==> config.mk <==
export PLATFORM = asap7
export DESIGN_NAME = uart_frame_packer
export DESIGN_NICKNAME = d
export VERILOG_FILES = /design/src/rtl/uart_frame_pkg.sv /design/src/rtl/uart_byte_pacer.sv /design/src/rtl/uart_frame_packer.sv
export SDC_FILE = /design/constraint.sdc
export NUM_CORES = 1
export LEC_CHECK = 0
export ABC_AREA = 1
export ABC_CLOCK_PERIOD_IN_PS = 1110
export BUFFER_PORTS_ARGS = -buffer_cell BUFx2_ASAP7_75t_R
export CAP_MARGIN = 20
export CORE_AREA = 1 1 8.2 12
export CORNER = TC
export CTS_CLUSTER_SIZE = 16
export DETAILED_ROUTE_END_ITERATION = 8
export DIE_AREA = 0 0 9.2 13
export PLACE_DENSITY = 0.83
export REMOVE_ABC_BUFFERS = 1
export SYNTH_ARGS = -nofsm -noshare
export SYNTH_HDL_FRONTEND = slang
export SYNTH_SLANG_ARGS = --single-unit
export TNS_END_PERCENT = 5
==> constraint.sdc <==
# times in ps, capacitances in fF
create_clock -name clk_50M -period 1110 [get_ports clk_50M]
set_clock_uncertainty 5 [all_clocks]
set_input_delay 0 -clock clk_50M [delete_from_list [all_inputs] [get_ports clk_50M]]
set_output_delay 0 -clock clk_50M [all_outputs]
set_load 10 [all_outputs]
==> src/rtl/uart_frame_pkg.sv <==
// Shared types and constants for the UART frame packer.
// Holds the frame FSM state encoding, sync bytes and the CRC-8 step used when FRAME_CRC_EN is defined.
package uart_frame_pkg;

    typedef enum logic [2:0] {
        ST_IDLE,
        ST_HDR0,
        ST_HDR1,
        ST_SEQ,
        ST_PAYLOAD,
        ST_CHK,
        ST_DONE
    } frame_state_t;

    localparam logic [7:0] SYNC0     = 8'hA5;
    localparam logic [7:0] SYNC1     = 8'h5A;
    localparam logic [7:0] CRC8_POLY = 8'h07;

    // CRC-8, MSB first, no reflection: fold the whole byte in, then shift out 8 bits.
    function automatic logic [7:0] crc8_step(input logic [7:0] crc, input logic [7:0] data);
        logic [7:0] c;
        c = crc ^ data;
        for (int unsigned i = 0; i < 8; i++) begin
            c = c[7] ? ({c[6:0], 1'b0} ^ CRC8_POLY) : {c[6:0], 1'b0};
        end
        return c;
    endfunction

endpackage

==> src/rtl/uart_byte_pacer.sv <==
// Byte pacer for uart_tx: one issue per UART character, never two write strobes back to back.
// holdoff is set on issue and released on the first cycle uart_rdy is seen low.
module uart_byte_pacer (
    input  logic clk,
    input  logic rst,
    input  logic uart_rdy,
    input  logic issue_req,
    output logic issue_ok,
    output logic issue,
    output logic wreq
);

    logic holdoff;

    assign issue_ok = uart_rdy & ~holdoff;
    assign issue    = issue_ok & issue_req;

    always_ff @(posedge clk or posedge rst) begin
        if (rst) begin
            holdoff <= 1'b0;
            wreq    <= 1'b0;
        end else begin
            wreq <= issue;
            if (issue) begin
                holdoff <= 1'b1;
            end else if (!uart_rdy) begin
                holdoff <= 1'b0;
            end
        end
    end

endmodule

==> src/rtl/uart_frame_packer.sv <==
// uart_frame_packer: wraps a valid/ready byte stream into A5 5A SEQ payload CHK frames paced by uart_rdy.
// Define FRAME_CRC_EN to make CHK a CRC-8 (poly 0x07) instead of the mod-256 payload sum.
module uart_frame_packer
    import uart_frame_pkg::*;
#(
    parameter int unsigned       N_data    = 8,
    parameter int unsigned       FRAME_LEN = 64,
    parameter logic [N_data-1:0] PAD_BYTE  = '0
) (
    input  logic              clk_50M,
    input  logic              rst,
    input  logic              start,
    input  logic              s_valid,
    input  logic [N_data-1:0] s_data,
    input  logic              s_last,
    output logic              s_ready,
    input  logic              uart_rdy,
    output logic              uart_wreq,
    output logic [N_data-1:0] uart_wdata,
    output logic [7:0]        frame_seq,
    output logic              busy,
    output logic              done
);

    localparam logic [7:0] LAST_SLOT = 8'(FRAME_LEN - 1);

    frame_state_t      state, state_nx;
    logic              issue_req, issue_ok, issue;
    logic [N_data-1:0] tx_byte;
    logic [7:0]        chk, chk_next;
    logic [7:0]        pay_cnt;
    logic              last_seen;

    uart_byte_pacer u_pacer (
        .clk       (clk_50M),
        .rst       (rst),
        .uart_rdy  (uart_rdy),
        .issue_req (issue_req),
        .issue_ok  (issue_ok),
        .issue     (issue),
        .wreq      (uart_wreq)
    );

`ifdef FRAME_CRC_EN
    assign chk_next = crc8_step(chk, 8'(tx_byte));
`else
    assign chk_next = chk + 8'(tx_byte);
`endif

    assign busy = (state != ST_IDLE) && (state != ST_DONE);

    always_comb begin
        state_nx  = state;
        issue_req = 1'b0;
        tx_byte   = '0;
        s_ready   = 1'b0;
        case (state)
            ST_IDLE, ST_DONE: begin
                if (start) state_nx = ST_HDR0;
            end
            ST_HDR0: begin
                issue_req = 1'b1;
                tx_byte   = N_data'(SYNC0);
                if (issue) state_nx = ST_HDR1;
            end
            ST_HDR1: begin
                issue_req = 1'b1;
                tx_byte   = N_data'(SYNC1);
                if (issue) state_nx = ST_SEQ;
            end
            ST_SEQ: begin
                issue_req = 1'b1;
                tx_byte   = N_data'(frame_seq);
                if (issue) state_nx = ST_PAYLOAD;
            end
            ST_PAYLOAD: begin
                // Once s_last is taken, remaining slots become pads and upstream is closed.
                s_ready   = issue_ok & ~last_seen;
                issue_req = last_seen | s_valid;
                tx_byte   = last_seen ? PAD_BYTE : s_data;
                if (issue && (pay_cnt == LAST_SLOT)) state_nx = ST_CHK;
            end
            ST_CHK: begin
                issue_req = 1'b1;
                tx_byte   = N_data'(chk);
                if (issue) state_nx = last_seen ? ST_DONE : ST_HDR0;
            end
            default: state_nx = ST_IDLE;
        endcase
    end

    always_ff @(posedge clk_50M or posedge rst) begin
        if (rst) begin
            state      <= ST_IDLE;
            uart_wdata <= '0;
            frame_seq  <= '0;
            done       <= 1'b0;
            chk        <= '0;
            pay_cnt    <= '0;
            last_seen  <= 1'b0;
        end else begin
            state <= state_nx;
            if (issue) uart_wdata <= tx_byte;

            if (((state == ST_IDLE) || (state == ST_DONE)) && start) begin
                frame_seq <= '0;
                done      <= 1'b0;
                last_seen <= 1'b0;
            end

            if (state == ST_HDR0) begin
                chk     <= '0;
                pay_cnt <= '0;
            end

            if ((state == ST_PAYLOAD) && issue) begin
                pay_cnt <= pay_cnt + 8'd1;
                chk     <= chk_next;
                if (!last_seen && s_last) last_seen <= 1'b1;
            end

            if ((state == ST_CHK) && issue) begin
                frame_seq <= frame_seq + 8'd1;
                if (last_seen) done <= 1'b1;
            end
        end
    end

endmodule

After elaboration in Yosys (flattened, before gate mapping)
Cells that the tools add are included.

storage, ports and cells
  memories = 0
  bits in registers = 39
  latch bits = 0
  memory bits (writable) = 0
  output and inout bits = 20
  bits of input ports = 14
  bits in read-only memories = 0
  word-level logic and storage cells = 73

cells by class
  muxes and demuxes = 25
  shift-type cells = 0
  eq/ne operators = 15
  reductions and logical operators = 15
  add/sub/neg operators = 3
  divide/modulo/power cells = 0
  magnitude comparators = 0
  bitwise operators = 6
  $mul = 0

operators by type and width
  kind                   count
  $mux W8                6
  $pmux W8 S5            1
  $mux W3                7
  $pmux W3 S6            1
  $add A8 B1 Y8 const B  2
  $ne A2 B2 Y1 const B   6
  $eq A3 B3 Y1 const B   3
  $mux W1                9
  $add A8 B8 Y8          1
  $eq A8 B6 Y1 const B   1
  $eq A3 B2 Y1 const B   2
  $logic_and A1 B1 Y1    6
  $reduce_and A6 Y1      1
  $reduce_bool A2 Y1     2
  $reduce_or A4 Y1       1
  $and A1 B1 Y1          3
  $eq A3 B1 Y1 const B   1
  $logic_not A3 Y1       1
  $ne A3 B3 Y1 const B   1
  $reduce_bool A3 Y1     1
  $ne A2 B1 Y1 const B   1
  $not A1 Y1             2
  $pmux W1 S2            1
  $reduce_or A2 Y1       1
  3 further kinds        3

Logic depth before layout (Yosys ltp)
Gate-level depths: netlist of run 1.

  word-level depth = 7
  mapped depth = 14
  depth with buffers taken out = 13

Hierarchy
A second synthesis of run 1 with hierarchy kept.

unflattened totals
  cells, all modules = 288
  area, all modules = 37.325 µm²

by module, submodules not included
  module             times used  cells each  area each (µm²)  sequential area each (µm²)
  uart_frame_packer  1           277         35.954           14.026
  uart_byte_pacer    1           11          1.371            0.758

Worst setup path before layout of run 1
OpenSTA, ideal clock, no wires.

  path type = register to register
  start = register state[2]
  end = register chk[6]
  clock period less this slack = 396.0 ps
  cell stages (with the launch flop) = 15
  data arrival time = 368.0 ps
  data required time = 1,081.9 ps
  slack = 714.0 ps
  path buffers = 2
  library setup time = 23.1 ps
  path through = DFFASRHQNx1 BUFx12f INVx8 NAND3x2 NOR2x2 BUFx6f AND2x4 OAI21x1 INVx1 FAx1 NOR3x1 NAND2x1 AOI21x1 AND2x2 OAI21x1

between the ends
  longest elaborated chain between the ends = 6
  elaborated cells between the ends (all ways) = 13
  those cells by class = 1 x add/sub; 5 x eq/ne; 3 x mux; 1 x bitwise; 3 x reduce/logical

RTL lines
  what                                                                   RTL line                  text
  from (decl)                                                            uart_frame_packer.sv:27   frame_state_t state, state_nx;
  from (signal assigned)                                                 uart_frame_packer.sv:102  state <= state_nx;
  parallel branches: the longest is 6 deep, another holds $add A8 B8 Y8  -
  to (signal assigned)                                                   uart_frame_packer.sv:118  chk <= chk_next;
  to (decl)                                                              uart_frame_packer.sv:30   logic [7:0] chk, chk_next;

Several ways; the timed one is not identified.
A chain may end at the register's enable or synchronous reset.

Final worst setup path of run 1
  start = register state[1]
  end = register pay_cnt[6]

between the ends
  longest elaborated chain between the ends = 6
  elaborated cells between the ends (all ways) = 11
  those cells by class = 5 x eq/ne; 2 x mux; 1 x bitwise; 3 x reduce/logical

RTL lines
  what                                                  RTL line                                           text
  $eq A3 B1 Y1, or another cell as far along            uart_frame_packer.sv:57, uart_frame_packer.sv:111
  $reduce_or A4 Y1 (no source line)                     -
  $pmux W1 S2                                           uart_frame_packer.sv:57                            case (state)
  $and A1 B1 Y1                                         uart_byte_pacer.sv:16                              assign issue = issue_ok & issue_req;
  $logic_and A1 B1 Y1                                   uart_frame_packer.sv:116                           if ((state == ST_PAYLOAD) && issue) begin
  $mux W8 / $reduce_bool A2 Y1 (equally long branches)  -
  to (signal assigned)                                  uart_frame_packer.sv:117                           pay_cnt <= pay_cnt + 8'd1;
  to (decl)                                             uart_frame_packer.sv:31                            logic [7:0] pay_cnt;

Several ways; a longest one is shown, not always the timed one.

==> results of run 1 <==
[power groups by stage]
stage	logic (mW)	registers (mW)	clock network, mW
floorplan	0.107	0.0491	0
detailed placement	0.123	0.0501	0
global placement	0.122	0.0498	0
CTS	0.125	0.0491	0.0259
global route	0.131	0.0497	0.0271
finish	0.125	0.0491	0.0255
[sequential cells by signal, summed over array words and instances, names as in the netlist]
signal and cells:
u_pacer.wreq 1, uart_wdata 8, state 3, u_pacer.holdoff 1, done 1, frame_seq 8, chk 8, last_seen 1
pay_cnt 8
[per-stage QoR]
stage	cells	setup WS (ps)	area (um2)	hold WS, ps
after global routing	490	584.9	48.70	1.802
after detailed placement	465	608.8	46.47	20.88
after CTS	490	607.4	48.70	1.939
after global placement	465	616.7	46.47	20.40
final	490	602.6	48.70	1.417
after floorplan	351	668.9	41.64	2.227
[logic make-up (layout without fill, tap and decap cells)]
group	count (synthesis)	count (layout)	share of synthesized area
buffers and inverters	77	125	0.1043
DFF	39	39	0.3586
adders and majority gates	1	1	0.004950
other	1	39	0.001061
and+or+nand+nor	111	111	0.2666
AOI/OAI and AO/OA	89	89	0.2408
xor gates and xnor gates	6	6	0.02369
[cell usage after synthesis]
cell	n	share of area
OAI21x1	27	0.076
AND4x1	1	0.0025
INVx1	62	0.066
OA21x2	9	0.022
TIEHIx1	1	0.0011
AND2x2	15	0.032
AND2x4	1	0.0035
BUFx12f	1	0.0064
XOR2x1	1	0.0042
AO22x2	1	0.0035
BUFx2	4	0.0071
DFFASRHQNx1	39	0.36
AOI21x1	14	0.040
FAx1	1	0.0050
NAND2x2	3	0.011
AO32x1	10	0.028
OA22x2	1	0.0035
AO221x1	1	0.0035
INVx8	1	0.0035
BUFx6f	3	0.011
OAI22x1	3	0.011
BUFx3	3	0.0064
AO21x1	21	0.045
INVx2	2	0.0028
INVx3	1	0.0018
NAND2x1	33	0.070
XOR2x2	5	0.019
AOI211x1	2	0.0085
NOR2x1	30	0.064
NAND3x2	1	0.0071
NOR2x2	3	0.011
AND3x1	6	0.013
NAND3x1	3	0.012
NOR3x1	6	0.023
OR3x1	9	0.019
[worst max-delay path: stages (launching register included)]
cell and delay (ps):
DFFASRHQNx1 100, INVx2 26, NOR2x1 42, NOR2x1 28
OA21x2 24, NOR2x1 79, AND2x2 67, NOR2x1 58
AO32x1 51, OA21x2 18
[cells in the final DEF (no fill, tap or decap), drive strengths merged]
cell / n
OA21: 9
AOI21: 14
AO21: 21
AO22: 1
NAND2: 36
AO32: 10
OAI21: 27
AND2: 16
NOR2: 33
OR3: 9
INV: 68
CKINVDC: 1
FA: 1
XOR2: 6
AOI211: 2
NAND3: 4
AO221: 1
OAI22: 3
NOR3: 6
TIEHI: 39
OA22: 1
DFFASRHQN: 39
AND4: 1
AND3: 6
BUF: 56
[final timing paths]
path | endpoint | slack, ps | depth (start not counted)
min reg2reg | frame_seq[4] | 55 | 1
max in group asynchronous | uart_wdata[6] | 1058 | 5
min in group asynchronous | uart_wdata[1] | 7 | 5
min | uart_wdata[5] | 1 | 5
max reg2reg | pay_cnt[6] | 603 | 9
max | pay_cnt[6] | 603 | 9
[what timing repair did]
item                                    CTS  global route
hold endpoints to repair                 52             0
endpoints found under the setup margin    0             0
hold buffers                             17             0
[final cells by class]
cell class                      count  area, um2
Tie cell                           39      1.706
Sequential cell                    39      14.78
Clock buffer                        5     0.5103
Tap cell                           80      2.333
Clock inverter                      3     0.4811
Fill cell                         423      28.29
Timing Repair Buffer               51      3.732
Inverter                           66      3.047
Multi-Input combinational cell    207      22.10
[metal layers]
layer	up-vias	wire, um
M1	1165	-
M2	1617	272
M5	0	24
M6	0	0
M4	20	46
M3	110	434
M7	-	0
==> flow_summary.ini, run 1 <==
[die]
pin_count = 34
die_x_um = 9.200
initial_core_util = 0.5356
die_h_um = 13
die-area_um2 = 119.6
core_um2 = 76.98
rows = 40

[route]
drt_iter0_drc = 41
wl_um = 777
first_pass_iters = 2
antenna_left = 0
route.detailed.drc = 0
vias_per_cell = 5.943
wl_per_cell_um = 1.586
route.vias.total = 2912

[clock_tree]
cts.clk_slew.worst_paths_ps = 26
cts_root_buffer = BUFx4
cts_max_level = 2
cts_setup_buffers = 0
cts_buffers = 5
clock_sinks = 39
ctsResizeCount = 0
cts_tree = done
cts_max_path_buffers = 2
clock_latency_ps = 58

[timing]
finalSetupViolations = 0
slew_viol_final = 0
tns_ps = 0
period_needed_ps = 507.4
slew_headroom = 0.4607
rsz0062_at_grt = no
tightest_slew_ps = 172.6
fmax_mhz = 1971
hold_violations = 0
period_share = 0.4572

[critical_path]
startpoint = state[1]
end_kind = register
worstPathRequired_ps = 1160
crit_path_start_kind = register
crit_arrival_ps = 558
cp_max_fo = 22
path_class = register to register
r2r_start = state[1]

[power_and_ir_drop]
p_total_mw = 0.2000
vdd_ir_drop_max_v = 0.001104
p_switching_mw = 0.1095
internal_power_mw = 0.09042
switching_share = 0.5477
p_per_area_nw_per_um2 = 4107
p_leak_nw = 34.90
seqPwrFrac = 0.245
power_frac_comb = 0.627
p_clk_frac = 0.127

[logic_synthesis]
syn_area_per_cell_um2 = 0.1273
syn_area_um2 = 41.23
synth_warnings = 1
ys_seq_area_frac = 0.3586
syn_inst = 324
synth_seq_cells = 39
netlist-cell-type-count = 35

[global_routing]
use_m3 = 0.1929
grt-ovfl-total = 0
use_m2 = 0.1626
grt-busiest-layer = M3
grt_util_m4 = 0.02157
grt_max_degree = 40
grt_pass1_vias = 2845
grt_pass1_wl_um = 1284
grt.total_usage = 0.08364

[finish]
syn2layout_area_growth_pct = 18.11
layout.nets = 424
finalCoreUtilization = 0.6326
drive_gt1_frac = 0.2488
num_antenna_cells = 0

[placement]
gp_congestion = 0.5437
port_buffers = 33
hpwl_um = 607.2

[min_path]
hold_start = s_data[5]
min_path_type = input port to register

[run]
maxCapViolCount = 0

[outcome]
outcome = completed
No activity file was read; power rests on OpenSTA's default activity.
==> inputs of run 2 (changes only) <==
Settings changed: ABC_CLOCK_PERIOD_IN_PS 1110 to 510.
Clock period 1110 ps to 510 ps, I/O delays scaled along.
==> run 2 against run 1 <==
First-iteration DRC count grew 39%. Wire length shrank 1.7%. Register-to-register slack lost 540 ps. Power grew 130%. Critical path type unchanged. Largest cell class unchanged. Largest power group unchanged.
==> flow_summary.ini, run 2 (synthesis gave the netlist of run 1 again) <==
[finish]
mostFrequentLayoutCell = INVx1
most-common-layout-cells = INVx1 (62), BUFx2 (50), DFFASRHQNx1 (39), TIEHIx1 (39), NAND2x1 (33)
syn2layout_area_growth_pct = 18.85
multiInputGateArea_um2 = 22.10
layout.nets = 426
num_antenna_cells = 0
fill_cells = 398
finalNonFillerCells = 492
drive_gt1_frac = 0.2524
regArea_um2 = 14.78

[power_and_ir_drop]
vdd_ir_drop_max_v = 0.002650
p_leak_nw = 35.82
p_per_area_nw_per_um2 = 9255

[critical_path]
crit_path_start_kind = register
path_class = register to register
cpLargestDelayFamily = simple AND/OR/NAND/NOR gates
crit_arrival_ps = 484
end_kind = register
worstPathRequired_ps = 544
cp_slowest_cell = DFFASRHQNx1
crit_path_frequent_cell = NAND2x1
cp_max_fo = 7
worstPathBufferInverterCount = 1
critPathMaxStageDelay_ps = 108
path_cells = NAND2x1, NOR2x1, NAND2x1, NAND2x1, OAI21x1, INVx1, FAx1, NOR3x1, NAND2x1, AOI21x1, AND2x2, OAI21x1

[placement]
port_buffers = 33
gp_congestion = 0.5525
hpwl_um = 610.7
place_inst = 467

[route]
route.vias.total = 2922
wl_per_cell_um = 1.553
drt_iter0_drc = 57
m2Wirelength_um = 250
vias_per_cell = 5.939
first_pass_iters = 4
wl_um = 764
wl_m3_um = 417
route.detailed.drc = 0
antenna_left = 0
m4_length_um = 66

[timing]
finalSetupViolations = 0
slew_viol_final = 0
tightest_slew_ps = 120.0
rsz0062_at_grt = no
slew_headroom = 0.6250
period_needed_ps = 450.2
fmax_mhz = 2221
tns_ps = 0
period_share = 0.8828
hold_violations = 0

[die]
die-area_um2 = 119.6
pin_count = 34
rows = 40
die_x_um = 9.200
die_h_um = 13
core_um2 = 76.98
initial_core_util = 0.5356

[global_routing]
grt_max_degree = 40
grt-ovfl-total = 0
grt_pass1_vias = 2868
grt.total_usage = 0.08335
grt_pass1_wl_um = 1274

[clock_tree]
clock_latency_ps = 57
cts_max_path_buffers = 2
cts_buffers = 5
ctsResizeCount = 0
cts_tree = done
cts.clk_slew.worst_paths_ps = 22
cts_root_buffer = BUFx4
clock_sinks = 39
cts_max_level = 2
cts_setup_buffers = 0

[run]
maxCapViolCount = 0

[min_path]
min_path_type = input port to register

[outcome]
outcome = completed
==> run 2: cell count changes in the layout (fill, tap and decap cells not counted) <==
cell,change
BUFx10,+3
BUFx3,+2
INVx3,-1
INVx4,-1
CKINVDCx5p33,-1
==> run 2: routing by layer <==
metal  up-vias  track usage  share of wire
M1        1169            -              -
M2        1598       0.1587           0.33
M3         134       0.1887           0.55
M4          21      0.02562          0.086
M5           0      0.03171          0.038
M6           0            0              0
M7           -            0              0
==> run 2: timing repair <==
item                       4_1_cts  5_1_grt
setup endpoints to repair        0        0
hold endpoints to repair        51        0
hold buffers                    17        0
==> run 2: area by class of cell <==
class,instances,share of cell area
tie,39,0.03481
timing repair buffer,53,0.07974
tap,80,0.04760
clock buffer,8,0.02291
inverter,66,0.06218
multi-input combinational,207,0.4511
sequential,39,0.3017
==> run 2: final timing paths <==
check / start / end / slack [ps] / cells past startpoint
worst max-delay path: state[2] / chk[6] / 60 / 12
worst min-delay path: s_data[5] / uart_wdata[5] / 3 / 5
worst max register to register: state[2] / chk[6] / 60 / 12
worst min register to register: frame_seq[3] / frame_seq[3] / 57 / 1
max in group asynchronous: rst / uart_wdata[5] / 457 / 5
min in group asynchronous: rst / uart_wdata[1] / 5 / 5
==> run 2: tightest hold or removal path, delay by kind of cell <==
kind,cells,cell delay [ps]
simple gates,2,25
compound gates,1,21
buf+inv,2,35
==> run 2: where the power goes <==
part / switching [mW] / internal (mW) / leakage, nW / total, mW
Clock: 0.0299 / 0.0422 / 1.52 / 0.0721
Sequential: 0.0218 / 0.0853 / 5.76 / 0.107
Combinational: 0.182 / 0.0920 / 28.5 / 0.274
==> run 2: metrics by stage <==
| stage | setup slack (ps) | hold WS (ps) | area (um2) | utilization | power, mW |
|---|---|---|---|---|---|
| 5_1_grt | 46.48 | 3.183 | 49.00 | 0.6366 | 0.4713 |
| 3_5_place_dp | 63.49 | 20.54 | 46.64 | 0.6059 | 0.3798 |
| 6_report | 59.79 | 3.282 | 49.00 | 0.6366 | 0.4535 |
| 2_1_floorplan | 68.89 | 2.227 | 41.64 | - | 0.3399 |
| 3_3_place_gp | 74.34 | 20.29 | 46.64 | 0.6059 | 0.3763 |
| 4_1_cts | 65.28 | 1.953 | 49.00 | 0.6366 | 0.4550 |
==> inputs of run 3 (changes only) <==
Settings changed: GPL_TIMING_DRIVEN from default to 0.
==> run 3 against run 2 <==
Global-route usage barely moved. Final cell count increased by 0.61%. Sequential power fell by 4%. Non-clock buffer count rose by 3. Sequential share of layout area is 0.19 points lower. Via count up 1.5%. Worst hold slack improved by 0.47 ps. Largest cell class unchanged. Critical path depth unchanged. Critical endpoint unchanged. Combinational power rose by 3%. Final area is 0.62% higher. Wire length shrank 1.2%.
==> flow_summary.ini, run 3 (synthesis gave the netlist of run 1 again) <==
[min_path]
min_path_type = input port to register

[finish]
mostFrequentLayoutCell = INVx1
finalNonFillerCells = 495
most-common-layout-cells = INVx1 (62), BUFx2 (52), DFFASRHQNx1 (39), TIEHIx1 (39), NAND2x1 (33)
syn2layout_area_growth_pct = 19.59
stdcell_area_um2 = 49.31
finalCoreUtilization = 0.6405
regArea_um2 = 14.78
fill_cells = 424
layout.nets = 429
num_antenna_cells = 0
drive_gt1_frac = 0.2602
multiInputGateArea_um2 = 22.16

[timing]
fin_ws_ps = 28.75
tightest_slew_ps = 116.6
hold_violations = 0
slew_viol_final = 0
period_share = 0.9436
period_needed_ps = 481.2
slew_headroom = 0.6355
rsz0062_at_grt = no
tns_ps = 0
holdWs_ps = 3.755
fmax_mhz = 2078
finalSetupViolations = 0

[clock_tree]
cts_max_path_buffers = 2
cts_max_level = 2
clock_sinks = 39
cts_buffers = 5
cts_tree = done
cts_root_buffer = BUFx4
cts.clk_slew.worst_paths_ps = 23
clock_latency_ps = 56

[die]
die_h_um = 13
rows = 40
core_um2 = 76.98
die_x_um = 9.200
pin_count = 34
die-area_um2 = 119.6
initial_core_util = 0.5356

[route]
first_pass_iters = 4
route.vias.total = 2967
route.detailed.drc = 0
antenna_left = 0
wl_um = 755
wl_per_cell_um = 1.525
drt_iter0_drc = 60
vias_per_cell = 5.994

[critical_path]
crit_arrival_ps = 515
worstPathRequired_ps = 544
reg2reg_slack_ps = 29
crit_path_start_kind = register
end_kind = register
cp_max_fo = 13
path_class = register to register

[global_routing]
grt.total_usage = 0.08310
grt_pass1_vias = 2900
grt_max_degree = 23
grt_pass1_wl_um = 1287
grt-ovfl-total = 0

[placement]
gp_congestion = 0.5333
dpl_cell_area_um2 = 46.73
port_buffers = 33
place_inst = 466
pre_cts_ws_ps = -2.397
hpwl_um = 595.4

[run]
maxCapViolCount = 0

[power_and_ir_drop]
p_total_mw = 0.4479
p_leak_nw = 36.00
vdd_ir_drop_max_v = 0.002481
p_per_area_nw_per_um2 = 9084

[outcome]
outcome = completed
## run 3: cell count changes in the layout (fill, tap and decap cells not counted)
cell	before	now
NOR2x2	3	4
BUFx2	50	52
BUFx6f	0	1
NOR2x1	30	29
BUFx10	3	2
INVx3	1	2
BUFx3	3	2
BUFx8	0	1
## run 3: worst paths after layout
| kind | startpoint | endpoint | cells past startpoint |
|---|---|---|---|
| setup / recovery | state[2] | chk[6] | 12 |
| hold / removal | s_data[7] | uart_wdata[7] | 4 |
| setup reg to reg | state[2] | chk[6] | 12 |
| hold reg to reg | frame_seq[4] | frame_seq[4] | 1 |
| max in group asynchronous | rst | state[0] | 6 |
| min in group asynchronous | rst | uart_wdata[3] | 5 |
## run 3: worst max-delay path, cell delays in order (launching register included)
cell	delay, ps
DFFASRHQNx1	109
INVx8	25
NAND3x2	36
NOR2x2	49
AND2x4	35
OAI21x1	22
INVx1	18
FAx1	41
NOR3x1	32
NAND2x1	26
AOI21x1	20
AND2x2	25
OAI21x1	12
## run 3: cell type report
type                       instances  share of cell area
clock inverter                     1            0.001478
sequential                        39              0.2998
clock buffer                       7             0.01804
inverter                          66             0.06180
tie                               39             0.03459
tap                               80             0.04731
multi-input combinational        207              0.4494
timing repair buffer              56             0.08752
## run 3: power by group
part | internal (mW) | switching, mW | total (mW)
clock | 0.0332 | 0.0302 | 0.0634
combinational | 0.0942 | 0.188 | 0.282
sequential | 0.0853 | 0.0172 | 0.103
total | 0.213 | 0.235 | 0.448
## run 3: repair_timing
action | in CTS | in global routing
resized for setup | 1 | 0
endpoints found under the hold margin | 25 | 0
setup buffers | 2 | 0
hold buffers | 19 | 0
endpoints found under the setup margin | 3 | 0
## run 3: routing by layer
layer | vias to the layer above | global-route usage | wire length (um)
M4 | 18 | 0.02123 | 59
M7 | - | 0 | 0
M6 | 0 | 0 | 0
M2 | 1615 | 0.1558 | 246
M1 | 1174 | - | -
M5 | 0 | 0.02601 | 22
M3 | 160 | 0.1976 | 427
